### src/rtl/rx_frame_packer_pkg.sv
// rx_frame_packer_pkg
//   Shared types and helpers for the RX frame packer.
//   - state_t        : packer FSM states
//   - LEN_W          : width of the radio length byte
//   - words_for_len  : 16-bit FIFO words needed for a frame of len payload bytes
//                      (length byte + payload, rounded up to whole words)
package rx_frame_packer_pkg;

    localparam int unsigned LEN_W = 8;

    typedef enum logic [2:0] {
        S_IDLE,
        S_CHECK,
        S_HI,
        S_LO,
        S_WRITE,
        S_WAIT_HINT,
        S_PAD,
        S_DROP
    } state_t;

    function automatic logic [8:0] words_for_len(input logic [LEN_W-1:0] len);
        return ({1'b0, len} + 9'd2) >> 1;
    endfunction

endpackage

### src/rtl/rx_frame_packer_if.sv
// rx_frame_packer_if
//   Bundles the radio RX byte stream and the RX SRAM FIFO write port.
//   Ports of the bundle:
//     rx_byte, rx_valid, rx_sop, rx_abort : radio -> packer
//     rx_ready                            : packer -> radio
//     SRAM_write, Data_to_sram            : packer -> FIFO (request held until hint)
//     SRAM_hint, SRAM_full, SRAM_count    : FIFO -> packer
//   Modports: master = packer side, slave = radio/FIFO side.
interface rx_frame_packer_if import rx_frame_packer_pkg::*; ();

    logic [LEN_W-1:0] rx_byte;
    logic             rx_valid;
    logic             rx_sop;
    logic             rx_abort;
    logic             rx_ready;

    logic             SRAM_write;
    logic             SRAM_hint;
    logic [15:0]      Data_to_sram;
    logic             SRAM_full;
    logic [10:0]      SRAM_count;

    modport master (
        input  rx_byte, rx_valid, rx_sop, rx_abort,
        output rx_ready,
        output SRAM_write, Data_to_sram,
        input  SRAM_hint, SRAM_full, SRAM_count
    );

    modport slave (
        output rx_byte, rx_valid, rx_sop, rx_abort,
        input  rx_ready,
        input  SRAM_write, Data_to_sram,
        output SRAM_hint, SRAM_full, SRAM_count
    );

endinterface

### src/rtl/rx_frame_packer.sv
// rx_frame_packer
//   Packs a length-prefixed radio frame, received one byte at a time, into
//   16-bit RX FIFO words: {len, b0}, {b1, b2}, ... with the last low byte
//   zero-padded. Frames that do not fit in the FIFO are consumed and dropped
//   whole; aborted frames are zero-padded to their full word count.
//
//   Ports:
//     clk, rst    : system clock, synchronous active-high reset
//     bus         : rx_frame_packer_if.master (RX byte stream + FIFO write port)
//     frame_done  : 1-cycle pulse, last word of a frame acknowledged
//     frame_drop  : 1-cycle pulse, frame discarded without writing
//     frame_err   : 1-cycle pulse with frame_done, frame was aborted and padded
//     drop_cnt    : saturating frame_drop counter (RX_PACKER_STATS_EN only)
//     err_cnt     : saturating frame_err counter  (RX_PACKER_STATS_EN only)
//
//   Optional feature macro: RX_PACKER_STATS_EN
module rx_frame_packer
    import rx_frame_packer_pkg::*;
#(
    parameter int unsigned FIFO_DEPTH = 1024
) (
    input  logic                      clk,
    input  logic                      rst,
    rx_frame_packer_if.master         bus,
    output logic                      frame_done,
    output logic                      frame_drop,
    output logic                      frame_err
`ifdef RX_PACKER_STATS_EN
    ,
    output logic [15:0]               drop_cnt,
    output logic [15:0]               err_cnt
`endif
);

    localparam logic [11:0] DEPTH = 12'(FIFO_DEPTH);

    state_t           r_state;
    logic [LEN_W-1:0] r_len;
    logic [LEN_W-1:0] r_bytes_left;
    logic [15:0]      r_data;
    logic             r_write;
    logic             r_rx_ready;
    logic             r_pad_lo;     // next synthesized pad byte goes to the low half
    logic             r_abort;      // current frame is being padded out
    logic             r_done;
    logic             r_drop;
    logic             r_err;

    logic             w_take;
    logic             w_kill;
    logic [8:0]       w_words;
    logic [11:0]      w_free;
    logic             w_room_ok;

    assign w_take    = bus.rx_valid & r_rx_ready;
    // A new SOP in the middle of a frame is treated like an abort.
    assign w_kill    = bus.rx_abort | (w_take & bus.rx_sop);
    assign w_words   = words_for_len(r_len);
    assign w_free    = ({1'b0, bus.SRAM_count} >= DEPTH) ? '0
                                                         : DEPTH - {1'b0, bus.SRAM_count};
    assign w_room_ok = (w_free >= {3'b000, w_words});

    always_ff @(posedge clk) begin
        if (rst) begin
            r_state      <= S_IDLE;
            r_len        <= '0;
            r_bytes_left <= '0;
            r_data       <= '0;
            r_write      <= 1'b0;
            r_rx_ready   <= 1'b0;
            r_pad_lo     <= 1'b0;
            r_abort      <= 1'b0;
            r_done       <= 1'b0;
            r_drop       <= 1'b0;
            r_err        <= 1'b0;
        end else begin
            r_done <= 1'b0;
            r_drop <= 1'b0;
            r_err  <= 1'b0;

            case (r_state)
                S_IDLE: begin
                    if (w_take && bus.rx_sop && !bus.rx_abort) begin
                        r_len      <= bus.rx_byte;
                        r_rx_ready <= 1'b0;
                        r_state    <= S_CHECK;
                    end else begin
                        r_rx_ready <= 1'b1;
                    end
                end

                S_CHECK: begin
                    r_bytes_left <= r_len;
                    r_rx_ready   <= 1'b1;
                    if (r_len == '0) begin
                        r_drop  <= 1'b1;
                        r_state <= S_IDLE;
                    end else if (!w_room_ok) begin
                        r_state <= S_DROP;
                    end else begin
                        r_data  <= {r_len, 8'h00};
                        r_state <= S_LO;
                    end
                end

                S_HI: begin
                    if (w_kill) begin
                        r_abort    <= 1'b1;
                        r_pad_lo   <= 1'b0;
                        r_rx_ready <= 1'b0;
                        r_state    <= S_PAD;
                    end else if (w_take) begin
                        r_data[15:8] <= bus.rx_byte;
                        r_bytes_left <= r_bytes_left - 8'd1;
                        if (r_bytes_left == 8'd1) begin
                            r_data[7:0] <= '0;
                            r_rx_ready  <= 1'b0;
                            r_state     <= S_WRITE;
                        end else begin
                            r_state <= S_LO;
                        end
                    end
                end

                S_LO: begin
                    if (w_kill) begin
                        r_abort    <= 1'b1;
                        r_pad_lo   <= 1'b1;
                        r_rx_ready <= 1'b0;
                        r_state    <= S_PAD;
                    end else if (w_take) begin
                        r_data[7:0]  <= bus.rx_byte;
                        r_bytes_left <= r_bytes_left - 8'd1;
                        r_rx_ready   <= 1'b0;
                        r_state      <= S_WRITE;
                    end
                end

                // Mirrors HI/LO with a synthetic 0x00 byte every cycle.
                S_PAD: begin
                    r_bytes_left <= r_bytes_left - 8'd1;
                    if (!r_pad_lo) begin
                        r_data[15:8] <= '0;
                        if (r_bytes_left == 8'd1) begin
                            r_data[7:0] <= '0;
                            r_state     <= S_WRITE;
                        end else begin
                            r_pad_lo <= 1'b1;
                        end
                    end else begin
                        r_data[7:0] <= '0;
                        r_pad_lo    <= 1'b0;
                        r_state     <= S_WRITE;
                    end
                end

                S_WRITE: begin
                    if (!bus.SRAM_full) begin
                        r_write <= 1'b1;
                        r_state <= S_WAIT_HINT;
                    end
                end

                S_WAIT_HINT: begin
                    if (bus.SRAM_hint) begin
                        r_write <= 1'b0;
                        if (r_bytes_left == '0) begin
                            r_done     <= 1'b1;
                            r_err      <= r_abort;
                            r_abort    <= 1'b0;
                            r_rx_ready <= 1'b1;
                            r_state    <= S_IDLE;
                        end else if (r_abort) begin
                            r_pad_lo <= 1'b0;
                            r_state  <= S_PAD;
                        end else begin
                            r_rx_ready <= 1'b1;
                            r_state    <= S_HI;
                        end
                    end
                end

                S_DROP: begin
                    if (bus.rx_abort || (w_take && (bus.rx_sop || r_bytes_left == 8'd1))) begin
                        r_drop  <= 1'b1;
                        r_state <= S_IDLE;
                    end else if (w_take) begin
                        r_bytes_left <= r_bytes_left - 8'd1;
                    end
                end

                default: begin
                    r_rx_ready <= 1'b0;
                    r_state    <= S_IDLE;
                end
            endcase
        end
    end

    assign bus.rx_ready     = r_rx_ready;
    assign bus.SRAM_write   = r_write;
    assign bus.Data_to_sram = r_data;
    assign frame_done       = r_done;
    assign frame_drop       = r_drop;
    assign frame_err        = r_err;

`ifdef RX_PACKER_STATS_EN
    if (1) begin : g_stats
        logic [15:0] r_drop_cnt;
        logic [15:0] r_err_cnt;

        always_ff @(posedge clk) begin
            if (rst) begin
                r_drop_cnt <= '0;
                r_err_cnt  <= '0;
            end else begin
                if (r_drop && r_drop_cnt != '1) r_drop_cnt <= r_drop_cnt + 16'd1;
                if (r_err  && r_err_cnt  != '1) r_err_cnt  <= r_err_cnt  + 16'd1;
            end
        end

        assign drop_cnt = r_drop_cnt;
        assign err_cnt  = r_err_cnt;
    end
`endif

endmodule

### src/flat_wrapper.sv
// flat-port wrapper written by rule: the top's interface ports become plain ports
module rx_frame_packer_flat import rx_frame_packer_pkg::*;
#(
    parameter int unsigned FIFO_DEPTH = 1024
)
  (clk, rst, frame_done, frame_drop, frame_err, bus_rx_byte, bus_rx_valid, bus_rx_sop, bus_rx_abort, bus_rx_ready, bus_SRAM_write, bus_Data_to_sram, bus_SRAM_hint, bus_SRAM_full, bus_SRAM_count);
  rx_frame_packer_if bus_i ();
  input  logic clk;
  input  logic rst;
  output logic frame_done;
  output logic frame_drop;
  output logic frame_err;
  input wire logic [$bits(bus_i.rx_byte)-1:0] bus_rx_byte;
  input wire logic [$bits(bus_i.rx_valid)-1:0] bus_rx_valid;
  input wire logic [$bits(bus_i.rx_sop)-1:0] bus_rx_sop;
  input wire logic [$bits(bus_i.rx_abort)-1:0] bus_rx_abort;
  output wire logic [$bits(bus_i.rx_ready)-1:0] bus_rx_ready;
  output wire logic [$bits(bus_i.SRAM_write)-1:0] bus_SRAM_write;
  output wire logic [$bits(bus_i.Data_to_sram)-1:0] bus_Data_to_sram;
  input wire logic [$bits(bus_i.SRAM_hint)-1:0] bus_SRAM_hint;
  input wire logic [$bits(bus_i.SRAM_full)-1:0] bus_SRAM_full;
  input wire logic [$bits(bus_i.SRAM_count)-1:0] bus_SRAM_count;
  assign bus_i.rx_byte = bus_rx_byte;
  assign bus_i.rx_valid = bus_rx_valid;
  assign bus_i.rx_sop = bus_rx_sop;
  assign bus_i.rx_abort = bus_rx_abort;
  assign bus_rx_ready = bus_i.rx_ready;
  assign bus_SRAM_write = bus_i.SRAM_write;
  assign bus_Data_to_sram = bus_i.Data_to_sram;
  assign bus_i.SRAM_hint = bus_SRAM_hint;
  assign bus_i.SRAM_full = bus_SRAM_full;
  assign bus_i.SRAM_count = bus_SRAM_count;
  rx_frame_packer #(.FIFO_DEPTH(FIFO_DEPTH)) u_core (.clk(clk), .rst(rst), .bus(bus_i), .frame_done(frame_done), .frame_drop(frame_drop), .frame_err(frame_err));
endmodule
### config.mk
export PLATFORM = ihp-sg13g2
export DESIGN_NAME = rx_frame_packer_flat
export DESIGN_NICKNAME = d
export VERILOG_FILES = /design/src/rtl/rx_frame_packer_pkg.sv /design/src/rtl/rx_frame_packer_if.sv /design/src/rtl/rx_frame_packer.sv /design/src/flat_wrapper.sv
export SDC_FILE = /design/constraint.sdc
export NUM_CORES = 1
export LEC_CHECK = 0
export BUFFER_PORTS_ARGS = -buffer_cell sg13g2_buf_2
export CAP_MARGIN = 20
export CORE_MARGIN = 20
export CORE_UTILIZATION = 45
export CTS_BUF_LIST = sg13g2_buf_2
export DETAILED_ROUTE_END_ITERATION = 16
export HOLD_SLACK_MARGIN = 0.1
export PLACE_DENSITY_LB_ADDON = 0.15
export REMOVE_ABC_BUFFERS = 1
export SYNTH_ARGS = -nofsm -noshare
export SYNTH_HDL_FRONTEND = slang
export SYNTH_SLANG_ARGS = --single-unit
### constraint.sdc
create_clock -name clk -period 1.55 [get_ports clk]
set_clock_uncertainty 0.05 [all_clocks]
set_input_delay 0.2325 -clock clk [delete_from_list [all_inputs] [get_ports clk]]
set_output_delay 0.2325 -clock clk [all_outputs]
set_load 0.02 [all_outputs]
==> impl_summary.md, run 1 <==
Routing
The detail route stage leaves a number of antenna-violating nets equal to 0. The count of routing violations after the opening detailed-route iteration is between 100 and 150. The sum of routed wire length over all layers is 10,900 um.

The number of remaining DRC errors is 0. The number of vias per cell after detailed routing is between 5 and 6. The routed wire length per instance is ~21 um. The via count is 2,883. The number of detailed-route iterations in the first pass is 4.

Floorplan
Measured along the y axis, the die boundary spans around 150 um. The region available for standard cell placement spans between 10,000 and 15,000 sq um. After floorplanning, the core was divided into 27 placement rows. The initial utilization of the core area, before any placement, comes to a little under half. The die width is around 150 um. The number of tap cells added at floorplan is 0.

between 40 and 50 I/O pins were placed. The die footprint is roughly 21,000 sq um.

Global route
The maximum number of pins on one net before global-route repair is 9. The global-route wire length before repair is 17,500 um. The number of antenna violations at the first check in global routing is 0. Global routing used 17.7% of the available Metal2 tracks.

For this run, global-route usage on Metal3 was measured as roughly 11%. The global-route layer with the greatest usage is Metal2. The all-layer global routing usage is between 7 and 8%. The via count of the first global-routing pass is ~2,900. The Metal4 global-route usage is less than 1%. For this run the aggregate overflow at the end of global routing stands at 0.

Power
The power density normalized to cell area is about 600 nW/um^2. The overall power consumption is around 3.8 mW. The worst vdd rail ir drop is 0.0144 V.

The leakage power is between 300 and 400 nW.

STA
Setup repair after global routing could not meet its margin everywhere. Dividing the final minimum period by the clock period gives 100%. The maximum clock frequency is between 0.6 and 0.7 GHz.

The number of max-fanout violations in the final report is 0. The total count of hold-check failures in the final report is 0. The post-route setup TNS is -3.09 ps.

The slew at the pin closest to its max-slew limit is 221 ps. In the post-route analysis, the smallest setup slack over all paths is -3.09 ps. In this run the tightest slew margin relative to its limit is around 90%. Setup violations remaining at the end of the flow were counted as 1. The final number of max-transition violations is 0. The post-route minimum period is ~1600 ps.

Clocking
The clock input transition at the sequential cells of the worst setup and hold paths is 70 ps. In this run the deepest clock path goes through 2 buffers. The insertion delay to the later sink of the worst-skew pair is roughly 260 ps. In this run, CTS created clock tree buffers numbering 9. TritonCTS built the clock tree. The clock drives between 40 and 50 sinks.

The clock tree root buffer cell is buf_2. The number of gates resized after CTS was 0. The count of H-tree levels built during CTS is 3.

Worst setup path
Data on the critical path is required at its endpoint by 1630 ps. The start-to-end type of the worst setup path is flip-flop to flip-flop. The endpoint type of the worst setup path is a flip-flop. The critical path goes through and4_2, nand4_1, a21oi_1, a221oi_1, nor3_1, buf_1, a221oi_1, buf_4, o21ai_1. The slowest stage of the critical path belongs to the cell and4_2. On the worst path, the slowest cell contributes a delay of approximately 200 ps.

STA puts the critical path data arrival time at roughly 1600 ps. The worst setup path is launched from a flip-flop. By instance count, the cell type seen most on the critical path is a221oi_1. Along the worst path, the maximum fanout reaches 8.

Finish
The library cell used most frequently in the layout, excluding fill and tap cells, is buf_2. The final core area utilization is between 50% and 60%. The count of inserted antenna diode cells is 0.

From synthesis to final layout, the design area changed by 26.5%. The ratio of cells with drive above 1 in the final layout is ~15%. The top cell types in the final layout, fill and taps aside, are buf_2 (61), buf_1 (59), dfrbpq_1 (42), tiehi (42), nor2_1 (35).

The number of nets in the finished design is around 530.

Min path
The type of the most critical hold path is input port to flip-flop.

Yosys
The netlist uses 35 different library cells. The synthesized area divided by synthesized cell count is around 14 sq um. The register bit total from synthesis is 42. After synthesis, flip-flops and latches occupy between 40% and 50% of the total area. The synthesized cell area is 5080 sq um. The number of warning messages in the yosys log is 1.

The cell count after synthesis came out at approximately 350.

Outcome
The final reports fail on negative setup slack. The flow ran to the end, but the final reports show violations.

Job
The max-cap violation count is 0.

Placement
The final weighted congestion in routability-driven placement is approximately 0.5. The minimum setup slack after placement is -219 ps. The count of input and output buffers is 46. Detailed placement ended at an HPWL of around 8700 um.
[power breakdown]
part	internal [mW]	total, mW	switching, mW
clock network	0.127	0.376	0.249
logic	0.769	1.69	0.917
registers	1.69	1.78	0.0870
total	2.59	3.84	1.25
[path summary, 6_finish.rpt]
| check | from | end | slack (ps) | cells after the start |
|---|---|---|---|---|
| max | u_core.r_len[4] | u_core.bus.Data_to_sram[2] | -3 | 9 |
| min | rst | u_core.frame_done | 150 | 2 |
| max reg2reg | u_core.r_len[4] | u_core.bus.Data_to_sram[2] | -3 | 9 |
| min reg2reg | u_core.bus.Data_to_sram[1] | u_core.bus.Data_to_sram[1] | 270 | 2 |
[worst max-delay path: cells and delay by family, from the launching register on]
kind | cells | cell delay (ps)
flip-flops | 1 | 190
AO/OA/AOI/OAI | 4 | 430
buffers and inverters | 2 | 230
AND/OR/NAND/NOR | 3 | 530
[final cells by class]
class                           instances  area, sq um
Timing Repair Buffer                  124         1110
Inverter                               12         65.3
Multi-Input combinational cell        277         2770
Fill cell                             619         4400
Sequential cell                        42         2060
Tie cell                               42          305
Clock buffer                            9         81.6
Clock inverter                          6         32.7
[state kept, by name, summed over array words and instances (netlist names)]
register,count
u_core.bus.Data_to_sram,16
u_core.r_bytes_left,8
u_core.r_len,8
u_core.r_state,3
u_core.bus.SRAM_write,1
u_core.bus.rx_ready,1
u_core.frame_done,1
u_core.frame_drop,1
u_core.frame_err,1
u_core.r_abort,1
u_core.r_pad_lo,1
[through the flow]
step	cells	area, sq um	hold WS, ps
after detailed placement	488	6170	242
after global routing	512	6430	141
after floorplan	373	5200	235
after CTS	511	6420	141
after global placement	488	6170	236
final	512	6430	152
[kinds of logic (layout without fill, tap and decap cells)]
logic type	Yosys count	after routing	synth area share (%)
flip-flops	42	42	40.5
XOR/XNOR	3	3	0.857
AND/OR/NAND/NOR	174	174	31.9
AO/OA/AOI/OAI	85	85	16.5
other	1	42	0.143
multiplexers	15	15	5.39
buffers and inverters	34	151	4.79
[cell usage after synthesis, drive strengths merged]
cell / number / area share (%)
tiehi: 1 / 0.14
dfrbpq: 42 / 41
nor4: 5 / 1.5
or3: 4 / 1.1
or4: 5 / 1.4
nand3b: 1 / 0.25
o21ai: 32 / 5.7
and4: 3 / 0.89
xor2: 1 / 0.29
and3: 11 / 2.8
nor2: 35 / 5.0
nand2b: 23 / 4.1
xnor2: 2 / 0.57
or2: 4 / 0.79
nand2: 28 / 4.0
nor2b: 18 / 3.2
nand3: 10 / 1.8
a21o: 3 / 0.75
nor3: 15 / 2.8
mux2: 15 / 5.4
inv: 12 / 1.3
a221oi: 6 / 1.7
nand4: 3 / 0.64
and2: 9 / 1.6
a21oi: 32 / 5.7
a22oi: 12 / 2.6
buf: 22 / 3.5
[metal layers]
layer / vias to the layer above / wire length (um)
Metal4: 0 / 512
Metal1: 1547 / -
Metal2: 1270 / 5590
Metal5: - / 0
Metal3: 66 / 4840
[what timing repair did]
action / in CTS / in global routing
endpoints found under the hold margin: 12 / 0
setup buffers: 0 / 1
endpoints found under the setup margin: 0 / 17
hold buffers: 8 / 0
Note: power is estimated with default switching activity, not from simulation.
==> run 2, diff against run 1 <==
BUFFER_PORTS_ARGS = default   (was -buffer_cell sg13g2_buf_2)
DONT_BUFFER_PORTS = 1   (was default)
==> run 2 against run 1 <==
Effect of this change:
- the run still ends with negative setup slack unresolved
- clock power increased by 3%
- worst setup slack worse by 40 ps
- global-route usage up 0.10 points
- hold slack better by 49 ps
- non-clock buffer count is 46 lower
- cell count fell by 9.0%
- power fell by 0.18%
- flip-flop and latch count unchanged
- maximum frequency decreased by 2.5%
- clock-buffer cell count is the same
- wire length up 3.0%
- final area down 5.4%
==> impl_summary.md, run 2 (same netlist as run 1, synthesis figures left out) <==
Outcome
The flow ran to the end, but the final reports show violations. The checks that failed: negative setup slack.

Worst setup path
The endpoint type of the worst setup path is a flip-flop. The worst setup path is of the flip-flop to flip-flop kind. The worst setup path is launched from a flip-flop. The arrival time at the worst endpoint is 1690 ps (+50 ps). The data required time of the critical path came to 1650 ps (+20 ps). The maximum fanout along the worst path is 8 (unchanged).

Clocking
The clock input transition at the sequential cells of the worst setup and hold paths is 80 ps (about the same). The insertion delay to the later sink of the worst-skew pair was 260 ps (about the same). The count of clock tree sinks is 42 (unchanged).

The clock buffer count from CTS is 9 (unchanged). The TritonCTS clock tree is built. The maximum clock insertion buffer count came to 2 (unchanged). The clock tree root buffer cell is buf_2. The count of H-tree levels built during CTS was 3 (unchanged).

STA
The maximum clock frequency came to 0.628 GHz (-2.5%). The number of max-fanout violations in the final report is 0 (unchanged). The count of endpoints failing setup in the final report is 16 (+15). The share of the clock period used by the worst path after layout is 103% (+2.6 points).

The worst setup slack after layout is -43.2 ps (-40.1 ps). The slew at the pin closest to its max-slew limit is 304 ps (+83.4 ps). The worst hold-check slack is 200 ps (+48.7 ps). The relative slew slack is 87.9% (-3.3 points). The final number of max-transition violations came to 0 (unchanged). The post-route minimum period is 1590 ps (+40.1 ps).

The post-route setup TNS is -532 ps (-529 ps). Setup repair after global routing could not meet its margin everywhere. The total count of hold-check failures in the final report came to 0 (unchanged).

Power
The worst vdd rail ir drop is 0.0118 V (-18%). The power density normalized to cell area is 631 nW/um^2 (+5.5%). The overall power consumption is 3.83 mW (-0.18%).

The leakage power is 314 nW (+4.3%).

Routing
The detailed-routed wire length on Metal4 was 314 um (-39%). The Metal3 wire length is 5280 um (+8.9%). The number of detailed-route iterations in the first pass was 4 (unchanged). The number of remaining DRC errors is 0 (unchanged). The length of routed wiring on Metal2 is 5690 um (+1.7%).

The number of vias per cell after detailed routing was 5.85 (+3.9%). The number of nets with antenna violations after detailed routing came to 0 (unchanged). The count of routing violations after the opening detailed-route iteration is 112 (-23%). The sum of routed wire length over all layers is 11,300 um (+3.0%). The via count is 2,727 (-5.4%). The routed wire length per instance came to 24.2 um (+13%).

Finish
The flip-flop count of the largest register, all copies and words added is 16 (unchanged). The count of inserted antenna diode cells came to 0 (unchanged). The top cell types in the final layout, fill and taps aside, are buf_1 (53), tiehi (42), dfrbpq_1 (41).

The ratio of cells with drive above 1 in the final layout is 7.08% (-7.6 points). The number of nets in the finished design is 488 (-8.6%). The leading cell type in the layout, fill and taps excluded is buf_1. Relative to the synthesized area, the layout overhead comes to 19.6%.

Floorplan
The core area is 10,800 sq um (unchanged). The number of tap cells added at floorplan is 0 (unchanged). The die footprint is 21,400 sq um (unchanged). The die extent in y is 146 um (unchanged). The I/O pin count is 47 (unchanged). The number of rows in the core area is 27 (unchanged). The starting utilization of the core area is 46.9% (unchanged). The die width is 146 um (unchanged).

Global route
The via count of the first global-routing pass is 2,714 (-5.9%). The global-route wire length before repair is 17,300 um (-0.62%). The final global-route overflow total is 0 (unchanged). The all-layer global routing usage was 7.16% (+0.10 points).

The maximum number of pins on one net before global-route repair is 29 (+20). The number of antenna violations at the first check in global routing is 0 (unchanged).

Placement
The final weighted congestion in routability-driven placement was 0.511 (+0.73%). The count of input and output buffers is 0 (-100%). The sum of net half-perimeters after detailed placement is 8020 um (-7.7%).

Min path
In this run the worst hold path is classified as input port to flip-flop.

Job
The max-cap violation count is 0 (unchanged).
[run 2: through the flow]
stage	util [%]	cells	area (sq um)	setup WS [ps]
2_1_floorplan	-	373	5200	-533
3_3_place_gp	52.2	427	5650	-137
3_5_place_dp	52.2	427	5650	-186
4_1_cts	55.5	457	6010	-16.5
5_1_grt	56.1	466	6080	-127
6_report	56.1	466	6080	-43.2
[run 2: final cells by class]
cell class                      instances  area, sq um
Fill cell                             649         4750
Multi-Input combinational cell        277         2790
Sequential cell                        42         2060
Timing Repair Buffer                   78          748
Tie cell                               42          305
Clock buffer                            9         81.6
Inverter                               12         65.3
Clock inverter                          6         32.7
[run 2: repair_timing]
item	CTS	global route
gates cloned	0	0
hold buffers	13	0
gates resized for setup	2	3
pin swaps	13	4
setup buffers	2	2
endpoints found under the hold margin	35	0
setup endpoints to repair	16	25
[run 2: layer usage]
metal	share of wire (%)	vias up	track usage, %
Metal3	47	48	11.8
Metal4	2.8	0	0.0647
Metal5	0	-	0
Metal2	50	1229	17.4
Metal1	-	1450	-
[run 2: report_power, final]
group / switching, mW / total, mW / internal, mW
clock: 0.261 / 0.388 / 0.127
sequential: 0.0889 / 1.78 / 1.69
combinational: 0.897 / 1.66 / 0.767
total: 1.25 / 3.83 / 2.59
[run 2: final timing paths]
kind                               start  cells after the start  slack, ps                     endpoint
hold reg to reg   u_core.r_bytes_left[2]                      2        280       u_core.r_bytes_left[2]
setup reg to reg         u_core.r_len[2]                      9        -40  u_core.bus.Data_to_sram[10]
hold / removal            bus_rx_byte[5]                      4        200  u_core.bus.Data_to_sram[13]
setup / recovery         u_core.r_len[2]                      9        -40  u_core.bus.Data_to_sram[10]
[run 2: worst max-delay path, stage by stage (launching register included)]
cell      delay, ps
dfrbpq_1        210
and4_2          190
buf_2           100
and3_1          150
xor2_1           90
nor3_2          120
nor3_2           60
a221oi_1        160
buf_4           170
mux2_1          180
==> run 3, diff against run 2 <==
ABC_AREA = 1   (was default)
ABC_CLOCK_PERIOD_IN_PS = 1550   (was default)
==> run 3 against run 2 <==
Effect of this change:
- the run still ends with negative setup slack unresolved
- worst setup slack worse by 5.9 ps
- synthesized cell count grew 9.3%
- combinational power grew 13%
- critical path depth is 5 higher
- die area rose by 1.7%
- critical endpoint is now u_core.bus.Data_to_sram[8]
==> impl_summary.md, run 3 <==
Placement
The minimum setup slack after placement was -131 ps (+55.1 ps). The number of cells after detailed placement was 462 (+8.2%). The sum of net half-perimeters after detailed placement was 8490 um (+5.8%). The final weighted congestion in routability-driven placement was 0.524 (+2.5%). The count of input and output buffers is 0 (unchanged). The post-placement cell area is 5750 sq um (+1.7%).

Yosys
The synthesized netlist cell count is 387 (+9.3%). The most common cell in the synthesized netlist is nand2_1. The register bit total from synthesis was 42 (unchanged). In the post-synthesis netlist, the biggest area contributors are dfrbpq_1 (40%), a21oi_1 (6.8%), nand2_1 (6.7%). The count of cell types in the netlist was 29 (-17%). The portion of the post-synthesis area used by sequential elements was 39.6% (-0.92 points). The number of warning messages in the yosys log is 1 (unchanged).

Among all flip-flop cells after synthesis, the most frequent one is dfrbpq_1. The share of the synthesized area in the top cell type came to 39.6% (-0.92 points). The synthesized area divided by synthesized cell count is 13.4 sq um (-6.4%). After synthesis, the most frequently instantiated cells are nand2_1 (48), inv_1 (43), dfrbpq_1 (42), nor2_1 (40), a21oi_1 (39). The synthesized cell area is 5200 sq um (+2.3%).

The cell accounting for the most synthesized area is dfrbpq_1.

STA
The number of max-fanout violations in the final report is 0 (unchanged). The maximum clock frequency came to 0.625 GHz (-0.37%). Setup repair after global routing could not meet its margin everywhere. The worst hold-check slack is 159 ps (-41.1 ps).

The post-route setup TNS came to -602 ps (-69.9 ps). The relative slew slack came to 90.1% (+2.2 points). The slew at the pin closest to its max-slew limit is 249 ps (-55.2 ps).

The final number of max-transition violations is 0 (unchanged). The count of endpoints failing setup in the final report is 16 (unchanged). The total count of hold-check failures in the final report is 0 (unchanged). The post-route minimum period is 1600 ps (+5.92 ps). The worst setup slack after layout is -49.1 ps (-5.92 ps).

The share of the clock period used by the worst path after layout came to 103% (+0.38 points).

Routing
The routed wire length per instance is 22.3 um (-7.9%). The detailed-routed wire length on Metal4 is 716 um (+130%). The number of vias per cell after detailed routing is 5.77 (-1.5%).

The number of remaining DRC errors is 0 (unchanged). The length of routed wiring on Metal2 was 5610 um (-1.4%). The count of routing violations after the opening detailed-route iteration came to 151 (+35%).

The number of nets with antenna violations after detailed routing came to 0 (unchanged). The number of detailed-route iterations in the first pass was 4 (unchanged). The highest metal layer carrying signal wires in the routed design is Metal5. The Metal3 wire length is 4700 um (-11%). The sum of routed wire length over all layers is 11,000 um (-2.1%).

The via count is 2,854 (+4.7%).

Power
The leakage power is 319 nW (+1.6%). The combinational group share of total power is 43.9% (+0.5 points). The sequential fraction of design power is 47.2% (+0.7 points). The worst vdd rail ir drop came to 0.00559 V (-52%). The cell internal power dissipation is 2.84 mW (+9.8%). The power density normalized to cell area is 691 nW/um^2 (+9.6%). The power share of the clock group is 8.9% (-1.2 points). The switching power as a share of total power is 33.5% (+0.94 points).

The power spent charging and discharging nets was 1.43 mW (+15%).

Clocking
The clock buffer count from CTS is 9 (unchanged). The clock input transition at the sequential cells of the worst setup and hold paths is 80 ps (about the same). The insertion delay to the later sink of the worst-skew pair was 280 ps (+20 ps). The count of clock tree sinks is 42 (unchanged). The maximum clock insertion buffer count was 2 (unchanged). The clock tree root buffer cell is buf_2.

TritonCTS built the clock tree. The count of H-tree levels built during CTS is 3 (unchanged).

Outcome
The flow ran to the end, but the final reports show violations. The final reports fail on negative setup slack.

Worst setup path
The most numerous cell type found on the critical path is nand3_1. The worst reg2reg path depth is 14 (+5). The signal on the critical path passes through nand3_1, nor2_2, nand3_1, nor2b_2, a21oi_2, nand2_2, nand2_2, nand2_2, nand3_1, buf_1, nand3_1, buf_8, nand2b_2, nor2b_2.

The slowest stage of the critical path belongs to the cell dfrbpq_2. The reg-to-reg setup timing slack is -50 ps (about the same). The arrival time at the worst endpoint is 1700 ps (about the same). The start-to-end type of the worst setup path is flip-flop to flip-flop. The data required time of the critical path is 1650 ps (about the same). In this design, the largest share of critical-path delay is due to simple AND/OR/NAND/NOR gates.

The number of buffers and inverters on the critical path is 2 (unchanged). The maximum fanout along the worst path is 8 (unchanged). The startpoint of the worst-slack reg-to-reg timing path is u_core.r_len[2]. The end of the worst register-to-register path is u_core.bus.Data_to_sram[8]. The endpoint type of the worst setup path is a flip-flop. The worst setup path is launched from a flip-flop. The peak per-stage delay on the critical path is 210 ps (about the same).

Floorplan
The die width is 147 um (+0.84%). The I/O pin count is 47 (unchanged). The starting utilization of the core area is 47.6% (+0.66 points).

The die extent in y is 147 um (+0.84%). The core area came to 10,900 sq um (+0.91%). The die footprint came to 21,800 sq um (+1.7%).

The number of tap cells added at floorplan is 0 (unchanged). The number of rows in the core area came to 27 (unchanged).

Global route
The number of antenna violations at the first check in global routing is 0 (unchanged). The via count of the first global-routing pass is 2,833 (+4.4%). The final global-route overflow total was 0 (unchanged). The all-layer global routing usage is 7.11% (-0.044 points). The maximum number of pins on one net before global-route repair is 9 (-69%). The global-route wire length before repair is 17,300 um (-0.21%).

Finish
The final non-filler cell total is 495 (+6.2%). The area of all placed cells without fillers is 6180 sq um (+1.6%). The number of fill cells is 648 (-0.15%). The count of inserted antenna diode cells is 0 (unchanged). The number of nets in the finished design came to 517 (+5.9%). The flip-flop count of the largest register, all copies and words added was 16 (unchanged). The library cells used most frequently in the layout, excluding fill and tap cells, are inv_1 (48), buf_1 (48), nand2_1 (45). The area overhead of the layout relative to synthesis is 18.8%. The ratio of cells with drive above 1 in the final layout was 15.6% (+8.5 points).

Min path
The number of cells on the worst hold path is 3 (-1). The startpoint of the lowest-slack hold path is bus_rx_sop. The path with the worst hold slack has its endpoint at u_core.bus.rx_ready. The type of the most critical hold path is input port to flip-flop.

Job
The max-cap violation count is 0 (unchanged).
run 3: worst max path at each step:
stage / to / cells after the start / slack (ps) / start
final: u_core.bus.Data_to_sram[8] / 14 / -50 / u_core.r_len[2]
after global routing: u_core.bus.Data_to_sram[6] / 13 / -190 / u_core.r_len[2]
after CTS: u_core.bus.Data_to_sram[3] / 13 / -50 / u_core.r_len[2]
after detailed placement: u_core.bus.Data_to_sram[7] / 14 / -130 / bus_SRAM_count[0]
after global placement: u_core.bus.Data_to_sram[1] / 14 / -70 / bus_SRAM_count[0]
after floorplan: u_core.bus.Data_to_sram[10] / 9 / -380 / u_core.r_state[0]
run 3: kinds of logic (layout without fill, tap and decap cells):
family                 after synthesis  in the layout  synth area share [%]
AND/OR/NAND/NOR                    185            185                  33.3
AO/OA/AOI/OAI                       93             93                  17.7
buffers and inverters               62            129                  8.13
flip-flops                          42             42                  39.6
XOR/XNOR                             4              4                  1.12
other                                1             42                 0.140
run 3: cell type report:
| class | instances | area, sq um | area share, % |
|---|---|---|---|
| clock buffers | 9 | 81.6 | 1.32 |
| clock inverters | 6 | 32.7 | 0.529 |
| inverters | 45 | 250 | 4.05 |
| multi-input cells | 282 | 2770 | 44.9 |
| flip-flops and latches | 42 | 2060 | 33.4 |
| tie cells | 42 | 305 | 4.93 |
| repair buffers | 69 | 675 | 10.9 |
run 3: through the flow:
| stage | power, mW | util [%] |
|---|---|---|
| after floorplan | 3.31 | - |
| after global placement | 3.80 | 52.6 |
| after detailed placement | 3.83 | 52.6 |
| after CTS | 4.24 | 55.8 |
| after global routing | 4.54 | 56.6 |
| final | 4.27 | 56.6 |
run 3: worst min-delay path, stage by stage:
cell and delay, ps:
nand3_1 50, a21oi_1 70, a21oi_1 80
run 3: per-layer routing:
metal | global-route usage, % | vias to the layer above
Metal5 | 0 | -
Metal4 | 0.234 | 4
Metal3 | 11.0 | 106
Metal2 | 18.1 | 1230
Metal1 | - | 1514
run 3: timing repair:
item,4_1_cts,5_1_grt
gates resized for setup,2,16
setup endpoints to repair,16,21
setup buffers,3,3
pin swaps,6,8
endpoints found under the hold margin,19,0
hold buffers,12,0
run 3: power by group through the flow:
stage                     registers (mW)  logic [mW]  clock network (mW)
final                               2.02        1.87               0.381
after CTS                           2.02        1.82               0.401
after global routing                2.04        2.05               0.444
after detailed placement            2.05        1.78                   0
after global placement              2.04        1.76                   0
after floorplan                     2.01        1.30                   0
